### src/rtl/burst_pkg.sv
// Shared constants and width helpers for the online-arithmetic output path.
package burst_pkg;

  localparam int unsigned DEFAULT_NO_OF_DIGITS = 8;
  localparam int unsigned DEFAULT_RADIX_BITS   = 3;
  localparam int unsigned DEFAULT_BURST_INDEX  = 8;
  localparam int unsigned BEAT_CNT_BITS        = 4;

  // A digit vector carries one guard digit beyond the result digits.
  function automatic int unsigned calc_no_of_bits(input int unsigned digits,
                                                  input int unsigned rbits);
    return (digits + 1) * rbits;
  endfunction

  function automatic int unsigned calc_word_width(input int unsigned nbits,
                                                  input int unsigned beats);
    return nbits * beats;
  endfunction

  localparam int unsigned DEFAULT_NO_OF_BITS =
    calc_no_of_bits(DEFAULT_NO_OF_DIGITS, DEFAULT_RADIX_BITS);
  localparam int unsigned DEFAULT_WORD_WIDTH =
    calc_word_width(DEFAULT_NO_OF_BITS, DEFAULT_BURST_INDEX);

endpackage

### src/rtl/burst_word_fifo.sv
// Two-entry first-word-first-out buffer; dout is the registered head entry.
module burst_word_fifo
  import burst_pkg::*;
#(
  parameter int unsigned width = DEFAULT_WORD_WIDTH
) (
  input  logic             variable_clk,
  input  logic             reset_n,
  input  logic             clear,
  input  logic             push,
  input  logic             pop,
  input  logic [width-1:0] din,
  output logic [width-1:0] dout,
  output logic             empty,
  output logic             full
);

  logic [width-1:0] tail_q;
  logic [1:0]       count_q;
  logic [width-1:0] head_n;
  logic [width-1:0] tail_n;
  logic [1:0]       count_n;
  logic             pop_ok_c;
  logic             push_ok_c;

  // A push into a full buffer is accepted only when the head leaves at the same edge.
  assign pop_ok_c  = pop & ~empty;
  assign push_ok_c = push & (~full | pop_ok_c);

  always_comb begin
    head_n  = dout;
    tail_n  = tail_q;
    count_n = count_q;
    unique case ({push_ok_c, pop_ok_c})
      2'b10: begin
        if (empty) head_n = din;
        else       tail_n = din;
        count_n = count_q + 2'd1;
      end
      2'b01: begin
        if (full) head_n = tail_q;
        count_n = count_q - 2'd1;
      end
      2'b11: begin
        if (full) begin
          head_n = tail_q;
          tail_n = din;
        end else begin
          head_n = din;
        end
      end
      default: ;
    endcase
  end

  always_ff @(posedge variable_clk or negedge reset_n) begin
    if (!reset_n) begin
      dout    <= '0;
      tail_q  <= '0;
      count_q <= '0;
      empty   <= 1'b1;
      full    <= 1'b0;
    end else if (clear) begin
      dout    <= '0;
      tail_q  <= '0;
      count_q <= '0;
      empty   <= 1'b1;
      full    <= 1'b0;
    end else begin
      dout    <= head_n;
      tail_q  <= tail_n;
      count_q <= count_n;
      empty   <= (count_n == 2'd0);
      full    <= (count_n == 2'd2);
    end
  end

endmodule

### src/rtl/burst_mem_writer.sv
// Packs burst_index valid digit vectors per memory word and writes them out
// through a 2-entry FIFO with an auto-incrementing address.
module burst_mem_writer
  import burst_pkg::*;
#(
  parameter int unsigned no_of_digits = DEFAULT_NO_OF_DIGITS,
  parameter int unsigned radix_bits   = DEFAULT_RADIX_BITS,
  parameter int unsigned burst_index  = DEFAULT_BURST_INDEX,
  parameter int unsigned addr_bits    = 6,
  parameter int unsigned max_words    = 64,
  localparam int unsigned no_of_bits  = calc_no_of_bits(no_of_digits, radix_bits),
  localparam int unsigned word_bits   = calc_word_width(no_of_bits, burst_index)
) (
  input  logic                  variable_clk,
  input  logic                  reset_n,
  input  logic                  clear,
  input  logic [no_of_bits-1:0] Dout,
  input  logic                  dout_valid,
  output logic [word_bits-1:0]  mem_wdata,
  output logic [addr_bits-1:0]  mem_addr,
  output logic                  mem_wr_en,
  input  logic                  mem_ready,
  output logic [addr_bits:0]    words_written,
  output logic                  overflow,
  output logic                  done
);

  localparam int unsigned low_bits = (burst_index - 1) * no_of_bits;
  localparam int unsigned cnt_bits = addr_bits + 1;
  localparam logic [BEAT_CNT_BITS-1:0] last_beat = BEAT_CNT_BITS'(burst_index - 1);
  localparam logic [addr_bits:0]       max_count = cnt_bits'(max_words);

  logic [BEAT_CNT_BITS-1:0] beat_cnt;
  logic [word_bits-1:0]     shift_reg;
  logic [word_bits-1:0]     word_c;
  logic                     accept_c;
  logic                     last_c;
  logic                     pop_c;
  logic                     done_set_c;
  logic                     fifo_empty;
  logic                     fifo_full;

  assign accept_c   = dout_valid & ~done;
  assign last_c     = accept_c & (beat_cnt == last_beat);
  assign word_c     = {shift_reg[low_bits-1:0], Dout};
  assign mem_wr_en  = ~fifo_empty;
  assign pop_c      = mem_wr_en & mem_ready;
  assign done_set_c = pop_c & ~done & (words_written == max_count - cnt_bits'(1));

  // Beat framing; a partial burst is discarded once the write quota is reached.
  always_ff @(posedge variable_clk or negedge reset_n) begin
    if (!reset_n) begin
      beat_cnt  <= '0;
      shift_reg <= '0;
    end else if (clear || done_set_c) begin
      beat_cnt  <= '0;
      shift_reg <= '0;
    end else if (accept_c) begin
      shift_reg <= word_c;
      beat_cnt  <= last_c ? '0 : beat_cnt + BEAT_CNT_BITS'(1);
    end
  end

  // Write-side bookkeeping: address, accepted count, drop flag and completion.
  always_ff @(posedge variable_clk or negedge reset_n) begin
    if (!reset_n) begin
      mem_addr      <= '0;
      words_written <= '0;
      overflow      <= 1'b0;
      done          <= 1'b0;
    end else if (clear) begin
      mem_addr      <= '0;
      words_written <= '0;
      overflow      <= 1'b0;
      done          <= 1'b0;
    end else begin
      if (pop_c) begin
        mem_addr <= mem_addr + addr_bits'(1);
        if (words_written != max_count) words_written <= words_written + cnt_bits'(1);
      end
      if (last_c && fifo_full && !pop_c) overflow <= 1'b1;
      if (done_set_c) done <= 1'b1;
    end
  end

  burst_word_fifo #(
    .width(word_bits)
  ) u_fifo (
    .variable_clk(variable_clk),
    .reset_n     (reset_n),
    .clear       (clear),
    .push        (last_c),
    .pop         (pop_c),
    .din         (word_c),
    .dout        (mem_wdata),
    .empty       (fifo_empty),
    .full        (fifo_full)
  );

endmodule

### config.mk
export PLATFORM = ihp-sg13g2
export DESIGN_NAME = burst_mem_writer
export DESIGN_NICKNAME = d
export VERILOG_FILES = /design/src/rtl/burst_pkg.sv /design/src/rtl/burst_word_fifo.sv /design/src/rtl/burst_mem_writer.sv
export SDC_FILE = /design/constraint.sdc
export NUM_CORES = 1
export LEC_CHECK = 0
export BUFFER_PORTS_ARGS = -buffer_cell sg13g2_buf_4
export CAP_MARGIN = 20
export CELL_PAD_IN_SITES_DETAIL_PLACEMENT = 0
export CELL_PAD_IN_SITES_GLOBAL_PLACEMENT = 1
export CORE_ASPECT_RATIO = 1.25
export CORE_MARGIN = 20
export CORE_UTILIZATION = 40
export DETAILED_ROUTE_END_ITERATION = 8
export PLACE_DENSITY = 0.76
export SYNTH_ARGS = -nofsm -noshare
export SYNTH_HDL_FRONTEND = slang
export SYNTH_HIERARCHICAL = 1
export SYNTH_SLANG_ARGS = --single-unit
### constraint.sdc
create_clock -name variable_clk -period 2.15 [get_ports variable_clk]
set_input_delay 0.3225 -clock variable_clk [delete_from_list [all_inputs] [get_ports variable_clk]]
set_output_delay 0.3225 -clock variable_clk [all_outputs]
set_load 0.05 [all_outputs]
After elaboration in Yosys (flattened, before gate mapping)
Index checks and enable logic that the tools add are counted.
{"block": "word_totals", "ff_bits": 644, "in_bits": 32, "elab_cells": 80}
{"block": "classes", "addsub": 5, "n_eq_ne": 11, "n_mux": 27, "n_bitwise": 11, "n_reduce_logical": 15}
{"operator": "$mux W216", "n": 7}
{"operator": "$pmux W216 S3", "n": 1}
{"operator": "$pmux W216 S2", "n": 1}
{"operator": "$mux W189", "n": 2}
{"operator": "$mux W7", "n": 3}
{"operator": "$mux W4", "n": 3}
{"operator": "$mux W6", "n": 2}
{"operator": "$reduce_bool A2 Y1", "n": 5}
{"operator": "$ne A3 B2 Y1 const B", "n": 3}
{"operator": "$add A7 B1 Y7 const B", "n": 1}
{"operator": "$and A1 B1 Y1", "n": 7}
{"operator": "$eq A7 B6 Y1 const B", "n": 1}
{"operator": "$ne A7 B7 Y1 const B", "n": 1}
{"operator": "$add A6 B1 Y6 const B", "n": 1}
{"operator": "$eq A2 B2 Y1 const B", "n": 3}
{"operator": "$mux W1", "n": 6}
{"operator": "$reduce_and A3 Y1", "n": 2}
{"operator": "$add A4 B1 Y4 const B", "n": 1}
{"operator": "$eq A4 B3 Y1 const B", "n": 1}
{"operator": "$pmux W2 S2", "n": 1}
{"operator": "$reduce_bool A4 Y1", "n": 1}
{"operator": "$ne A3 B3 Y1 const B", "n": 1}
{"operator": "$not A1 Y1", "n": 3}
{"operator": "$reduce_bool A3 Y1", "n": 1}
{"operator": "10 further kinds", "n": 11}

Longest topological paths before layout
Gate-level depths: netlist of run 1.
{"block": "logic_depth", "ltp_word": 9, "ltp_mapped": 12}

Modules after synthesis
The synthesis of run 1 kept the hierarchy.
{"module": "burst_word_fifo", "n_inst": 1, "cells_each": 1672, "area_each_um2": 35606.7, "seq_area_each_um2": 21359.1}
{"module": "burst_mem_writer", "n_inst": 1, "cells_each": 921, "area_each_um2": 17262.2, "seq_area_each_um2": 10189.7}

Worst setup path after synthesis of run 1
Ideal clock, no wire load.
{"block": "synth_timing", "path_type": "register to register", "start": "register done", "end": "register u_fifo.dout[100]", "setup_ps": 119, "arrival_time_ps": 1552, "required_time_ps": 2031, "slack_ps": 479, "path_stages_with_launch": 12, "n_path_buf": 5, "period_less_slack_ps": 1671, "cell_sequence": "dfrbpq_1 > nand2b_1 > buf_2 > nor4_1 > buf_8 > nor2b_2 > nor2_2 > buf_8 > buf_16 > buf_16 > mux2_1 > a21o_1"}
{"block": "synth_via", "elab_chain_cells": 7, "word_cells_on_any_way": 13, "cone_classes": "eq/ne: 5; mux: 2; bitwise: 4; reduce/logical: 2"}
{"element": "start, declared", "line_no": "burst_mem_writer.sv:25", "source": "output logic done"}
{"element": "start signal, assigned", "line_no": "burst_mem_writer.sv:70", "source": "done <= 1'b0;"}
{"element": "start signal, assigned", "line_no": "burst_mem_writer.sv:75", "source": "done <= 1'b0;"}
{"element": "start signal, assigned", "line_no": "burst_mem_writer.sv:82", "source": "if (done_set_c) done <= 1'b1;"}
{"element": "$not A1 Y1 *", "line_no": "burst_mem_writer.sv:43", "source": "assign accept_c = dout_valid & ~done;"}
{"element": "$and A1 B1 Y1 *", "line_no": "burst_mem_writer.sv:43"}
{"element": "$and A1 B1 Y1 *", "line_no": "burst_mem_writer.sv:44", "source": "assign last_c = accept_c & (beat_cnt == last_beat);"}
{"element": "named net last_c", "line_no": "burst_mem_writer.sv:37", "source": "logic last_c;"}
{"element": "$and A1 B1 Y1 *", "line_no": "burst_word_fifo.sv:28", "source": "assign push_ok_c = push & (~full | pop_ok_c);"}
{"element": "$eq A2 B1 Y1 / $eq A2 B2 Y1 (equally long branches)", "line_no": "burst_word_fifo.sv:34", "source": "unique case ({push_ok_c, pop_ok_c})"}
{"element": "$ne A3 B2 Y1 (no source line), or another cell as far along"}
{"element": "$reduce_and A3 Y1 (no source line) / $mux W216 (equally long branches)"}
{"element": "end signal, assigned", "line_no": "burst_word_fifo.sv:70", "source": "dout <= head_n;"}
{"element": "end, declared", "line_no": "burst_word_fifo.sv:13", "source": "output logic [width-1:0] dout,"}
Mark *: on every way through the listed nets, which the timed path passes. The rest lies on a longest branch.
A chain may end at the register's enable or synchronous reset.

Worst setup path after layout of run 1
{"block": "layout_timing", "start": "register done", "end": "register shift_reg[78]"}
{"block": "layout_via", "elab_chain_cells": 5, "word_cells_on_any_way": 7, "cone_classes": "mux: 1; bitwise: 4; reduce/logical: 2"}
{"element": "$not A1 Y1 *", "line_no": "burst_mem_writer.sv:43, burst_mem_writer.sv:48"}
{"element": "$and A1 B1 Y1 (2 in a row)", "line_no": "burst_mem_writer.sv:48", "source": "assign done_set_c = pop_c & ~done & (words_written == max_count - cnt_bits'(1));"}
{"element": "$logic_or A1 B1 Y1", "line_no": "burst_mem_writer.sv:55", "source": "end else if (clear || done_set_c) begin"}
{"element": "$mux W189 / $reduce_bool A2 Y1 (equally long branches)"}
{"element": "end signal, assigned", "line_no": "burst_mem_writer.sv:59", "source": "shift_reg <= word_c;"}
{"element": "end, declared", "line_no": "burst_mem_writer.sv:34", "source": "logic [word_bits-1:0] shift_reg;"}
Mark *: on every way between the ends. The rest lies on a longest branch, timed or not.

==> results of run 1 <==
## metal layers
layer	wire length (um)	up-vias
Metal5	0	-
Metal4	2826	0
Metal3	44830	366
Metal2	66070	9971
Metal1	-	10470
## logic make-up after synthesis
kind of cell | after synthesis
compound gates | 634
xor+xnor | 16
buf+inv | 418
flops | 644
mux | 219
simple gates | 662
## synth_stat cells (3+ instances only)
library cell,number
a21oi_2,101
inv_1,224
buf_8,14
nor2_1,19
and2_1,221
nor3_1,4
xnor2_1,6
o21ai_1,3
buf_1,61
nand2b_1,3
a21o_1,217
buf_2,72
nand4_1,5
a21oi_1,96
nor4_1,3
dfrbpq_1,644
nor2b_1,3
nand2_1,389
buf_16,32
and3_1,3
nand3_1,4
xor2_1,10
mux2_1,219
buf_4,15
a22oi_1,216
## power by group through the flow
stage          clock (mW)  combinational (mW)  sequential, mW
2_1_floorplan           0               0.335            16.5
3_3_place_gp            0               0.635            16.5
3_5_place_dp            0               0.653            16.5
4_1_cts              11.4               0.656            16.3
5_1_grt              11.8               0.718            16.3
6_report             11.4               0.652            16.3
## final cells by class
type / instances / area [um2]
Multi-Input combinational cell: 1531 / 17010
Clock buffer: 113 / 5126
Sequential cell: 644 / 31550
Inverter: 224 / 1219
Clock inverter: 1 / 10.89
Timing Repair Buffer: 697 / 7506
Fill cell: 7211 / 67780
## stage by stage
stage               area (um2)  cells
finish                   62420   3210
global route             62420   3210
CTS                      62420   3210
floorplan                52880   2593
global placement         57280   3095
detailed placement       57290   3096
## critical path: cells and delay by family (launching register included)
kind,cells,cell delay (ns)
flops,1,0.25
simple gates,2,0.21
compound gates,1,0.08
buf+inv,6,1.18
## path summary, 6_finish.rpt
kind                                         end  cells after the start
worst min register to register       beat_cnt[3]                      2
max in group asynchronous         shift_reg[173]                      5
worst min-delay path               shift_reg[15]                      3
min in group asynchronous       u_fifo/dout[130]                      2
worst max register to register     shift_reg[78]                      9
worst max-delay path               shift_reg[78]                      9
==> out/results.txt, run 1 <==
antenna violations before repair: 1
switching power: 4.236 mW
clock share of power: 40.0%
later-pin clock latency in the skew report: 0.35 ns
DR WL/cell: 35.43 um
prevailing post-synth register cell: dfrbpq_1
CTS tree: built
combinational power share: 2.3%
routed vias: 20810
GRT Util Overall: 8.989%
clk buf depth: 3
hold wc startpoint: Dout[15]
CP Capture Type: flip-flop
final WL: 113700 um
GRT overflow: 0
Setup TNS: 0 ns
number of DRC markers in iteration 0: 1156
DRT antenna net count: 0
Diodes inserted: 0
first-pass GRT wire length: 170000 um
share of cells above drive strength 1: 17.91%
area grow syn2layout: 18.06%
critical-path cell list: nand2b_1 > buf_1 > buf_1 > buf_1 > buf_1 > buf_1 > buf_1 > nand2_1 > a21oi_1
commonest non-fill, non-tap cell in the layout: dfrbpq_1
Vias/cell: 6.483
Setup Fix Bufs, Post-CTS: 0
Hold Buf Count CTS: 0
largest net degree at the start of global routing: 17
beginning of the critical path: done
critical path class: flip-flop to flip-flop
LEAKAGE: 4695 nW
Synth Register Bits: 644
GPL Wtd Cong: 0.5099
Synth Area per Inst: 20.39 um2
setup slack after layout: 0.2980 ns
standard-cell rows: 106
most frequent cells in the layout: dfrbpq_1, nand2_1, buf_1
Min Hold Slack: 0.1661 ns
Root Buffer: buf_16
Num CTS Buffers: 98
synth warn: 4
Worst path slowest cell: dfrbpq_1
unrepaired setup endpoints after global routing: no
chip height: 446.5 um
Final HPWL DP: 88740 um
largest family of logic cells by synthesized area: compound AO/OA/AOI/OAI gates
DP Worst Slack: 0.1984 ns
Initial Util: 40.61%
IO Port Bufs: 263
clock slew at reported path FFs: 0.03 ns
Worst-Margin Slew: 0.3098 ns
Compound-Gate Fraction of Synth Area: 14.14%
global-route track usage on Metal4: 0.1427%
post-layout minimum cycle time: 1.852 ns
final setup vio count: 0
max_slew headroom: 87.64%
grt Metal2 use: 24.16%
Slew Limit Fails: 0
core area: 0.1302 mm2
Pre-antenna DRT Iters: 5
Final Cycle Share: 86.14%
Post-route DRC: 0
nets@finish: 3228
part of the power in registers: 57.7%
failing checks: fanout limit
IO Pins: 264
Metal3 Use GR: 12.72%
mux cell area share after synthesis: 7.516%
Internal: 24.11 mW
fmax: 539.9 MHz
CP dominant cell by count: buf_1
Cell Pwr Density: 454.1 mW/mm2
share of Yosys cell area claimed by the top area cell type: 59.67%
Syn Inst Count: 2593
Hold Fails Final Rpt: 0
Post-Syn Nets: 2625
CP arrival: 2.07 ns
Layout Skew: 0.009774 ns
crit start category: flip-flop
Reg2Reg Launch Point: done
Sink Count: 644
Largest stage delay, worst path: 0.25 ns
simple-gate share of the synthesized area: 10.07%
largest area contributor in the netlist: dfrbpq_1
overall power: 28.35 mW
GR peak layer: Metal2
Tightest Hold Check Type: input pin to flip-flop
cts repair resizes: 0
fin util: 47.94%
XOR/XNOR share of the synthesized area: 0.4393%
max-fanout violation count: 1
Synth cell types: 32
sequential share of the synthesized area: 59.67%
Horiz. Die Dim: 365.2 um
worst path required time: 2.37 ns
die area: 0.1631 mm2
Clock H-tree levels: 4
peak fanout along the critical path: 8
outcome: finished with violations
VDD IR max: 15.93 mV
tap cells: 0
max_cap viols: 0
setup slack, reg-to-reg: 0.30 ns
Synth Cell Area: 0.05288 mm2
vias in the first global route: 21880
Switching Fraction: 14.94%
largest cells by area after synthesis: dfrbpq_1, mux2_1, nand2_1, a21o_1, a22oi_1
(Power assumes the default switching activity.)
==> inputs of run 2 (changes only) <==
- BUFFER_PORTS_ARGS: -buffer_cell sg13g2_buf_4 -> unset
- CTS_CLUSTER_DIAMETER: unset -> 60
- DONT_BUFFER_PORTS: unset -> 1
- PLACE_DENSITY: 0.76 -> 0.74
==> out/results.txt, run 2 (synthesized netlist as in run 1, its figures left out) <==
clock slew at reported path FFs: 0.03 ns
setup slack after layout: 0.2942 ns
Tightest Hold Check Type: input pin to flip-flop
Root Buffer: buf_16
outcome: finished with violations
final setup vio count: 0
standard-cell rows: 106
routed vias: 20070
critical-path cell list: inv_1 > nand2b_1 > inv_1 > nand2_1 > nor2_2 > buf_1 > buf_1 > mux2_1 > a21o_1
vias in the first global route: 20630
Pre-antenna DRT Iters: 4
chip height: 446.5 um
number of DRC markers in iteration 0: 1097
VDD IR max: 12.86 mV
Layout Skew: 0.01516 ns
Setup TNS: 0 ns
cts repair resizes: 0
Setup Fix Bufs, Post-CTS: 0
Horiz. Die Dim: 365.2 um
max_slew headroom: 81.61%
core area: 0.1302 mm2
worst path required time: 2.38 ns
overall power: 28.65 mW
share of cells above drive strength 1: 10.58%
area occupied by multi-input gates: 0.01701 mm2
Reg2Reg Launch Point: u_fifo/empty
max-fanout violation count: 1
GPL Wtd Cong: 0.5262
clk buf depth: 3
Vias/cell: 6.738
Sink Count: 644
GRT overflow: 0
final WL: 111600 um
CP Capture Type: flip-flop
DP Worst Slack: 0.2447 ns
Worst R2R Path Depth: 9
Post-Place Cells: 2835
Seq. cell area: 0.03155 mm2
post-layout minimum cycle time: 1.856 ns
largest net degree at the start of global routing: 18
commonest non-fill, non-tap cell in the layout: dfrbpq_1
DRT antenna net count: 0
IO Port Bufs: 0
failing checks: fanout limit
Largest stage delay, worst path: 0.25 ns
Final HPWL DP: 87070 um
Worst path slowest cell: nor2_2
nets@finish: 2978
Clock H-tree levels: 4
CTS tree: built
IO Pins: 264
antenna violations before repair: 1
Num CTS Buffers: 105
Initial Util: 40.61%
CP arrival: 2.08 ns
Non-Filler Instances: 2978
unrepaired setup endpoints after global routing: no
crit start category: flip-flop
worst hold stages: 2
area grow syn2layout: 11.34%
first-pass GRT wire length: 164000 um
critical path class: flip-flop to flip-flop
max_cap viols: 0
die area: 0.1631 mm2
Slew Limit Fails: 0
Worst-Margin Slew: 0.4612 ns
most frequent cells in the layout: dfrbpq_1, nand2_1, buf_1
later-pin clock latency in the skew report: 0.35 ns
Post-route DRC: 0
fillers: 7357
Final Cycle Share: 86.32%
Worst Hold End: shift_reg[17]
reg2reg end: u_fifo/dout[178]
hold wc startpoint: Dout[17]
Diodes inserted: 0
setup slack, reg-to-reg: 0.29 ns
Hold Fails Final Rpt: 0
tap cells: 0
DR WL/cell: 37.46 um
GRT Util Overall: 8.759%
peak fanout along the critical path: 8
LEAKAGE: 4851 nW
fmax: 538.8 MHz
Cell Pwr Density: 486.6 mW/mm2
==> run 2: changes by cell type in the layout (fill, tap and decap cells not counted), sizes merged <==
cell	change
inv	+21
dlygate4sd3	+1
buf	-254
==> run 2: worst max path at each step <==
stage / from / to / slack (ns) / cells past startpoint
after floorplan: done / u_fifo/dout[100] / 0.48 / 11
after global routing: u_fifo/empty / u_fifo/dout[178] / 0.05 / 9
after CTS: u_fifo/empty / u_fifo/dout[178] / 0.24 / 9
final: u_fifo/empty / u_fifo/dout[178] / 0.29 / 9
after detailed placement: dout_valid / u_fifo/dout[138] / 0.24 / 10
after global placement: u_fifo/empty / u_fifo/dout[181] / 0.29 / 9
==> run 2: layout make-up <==
type	count	share of cell area (%)
multi-input cells	1531	28.90
repair buffers	440	6.204
flip-flops and latches	644	53.59
clock buffers	117	8.977
inverters	224	2.071
clock inverters	22	0.2620
==> run 2: worst max-delay path: cells and delay by family (launching register included) <==
kind,cells,cell delay [ns]
AOI/OAI and AO/OA,1,0.12
muxes,1,0.22
DFF,1,0.24
buffers and inverters,4,0.64
and+or+nand+nor,3,0.52
==> run 2: where the power goes <==
group	total, mW	internal (mW)	switching (mW)
Combinational	0.599	0.164	0.435
Sequential	16.3	16.3	0.0529
Clock	11.7	7.90	3.79
Total	28.6	24.4	4.28
==> run 2: what timing repair did <==
action,in CTS,in global routing
hold buffers,1,0
setup endpoints to repair,0,0
endpoints found under the hold margin,17,0
==> run 2: metrics by stage <==
| step | hold WS [ns] | area (um2) | util (%) |
|---|---|---|---|
| after floorplan | 0.2551 | 52880 | - |
| after global placement | 0.2695 | 53400 | 41.01 |
| after detailed placement | 0.2674 | 53400 | 41.01 |
| after CTS | 0.01742 | 58850 | 45.20 |
| after global routing | 0.01234 | 58870 | 45.22 |
| final | 0.09270 | 58870 | 45.22 |
==> run 2: routing by layer <==
layer | GRT usage (%) | routed length (um) | part of all wire [%]
Metal5 | 0 | 56 | 0.050
Metal4 | 0.08666 | 2296 | 2.1
Metal3 | 12.45 | 44560 | 40
Metal2 | 23.53 | 64650 | 58
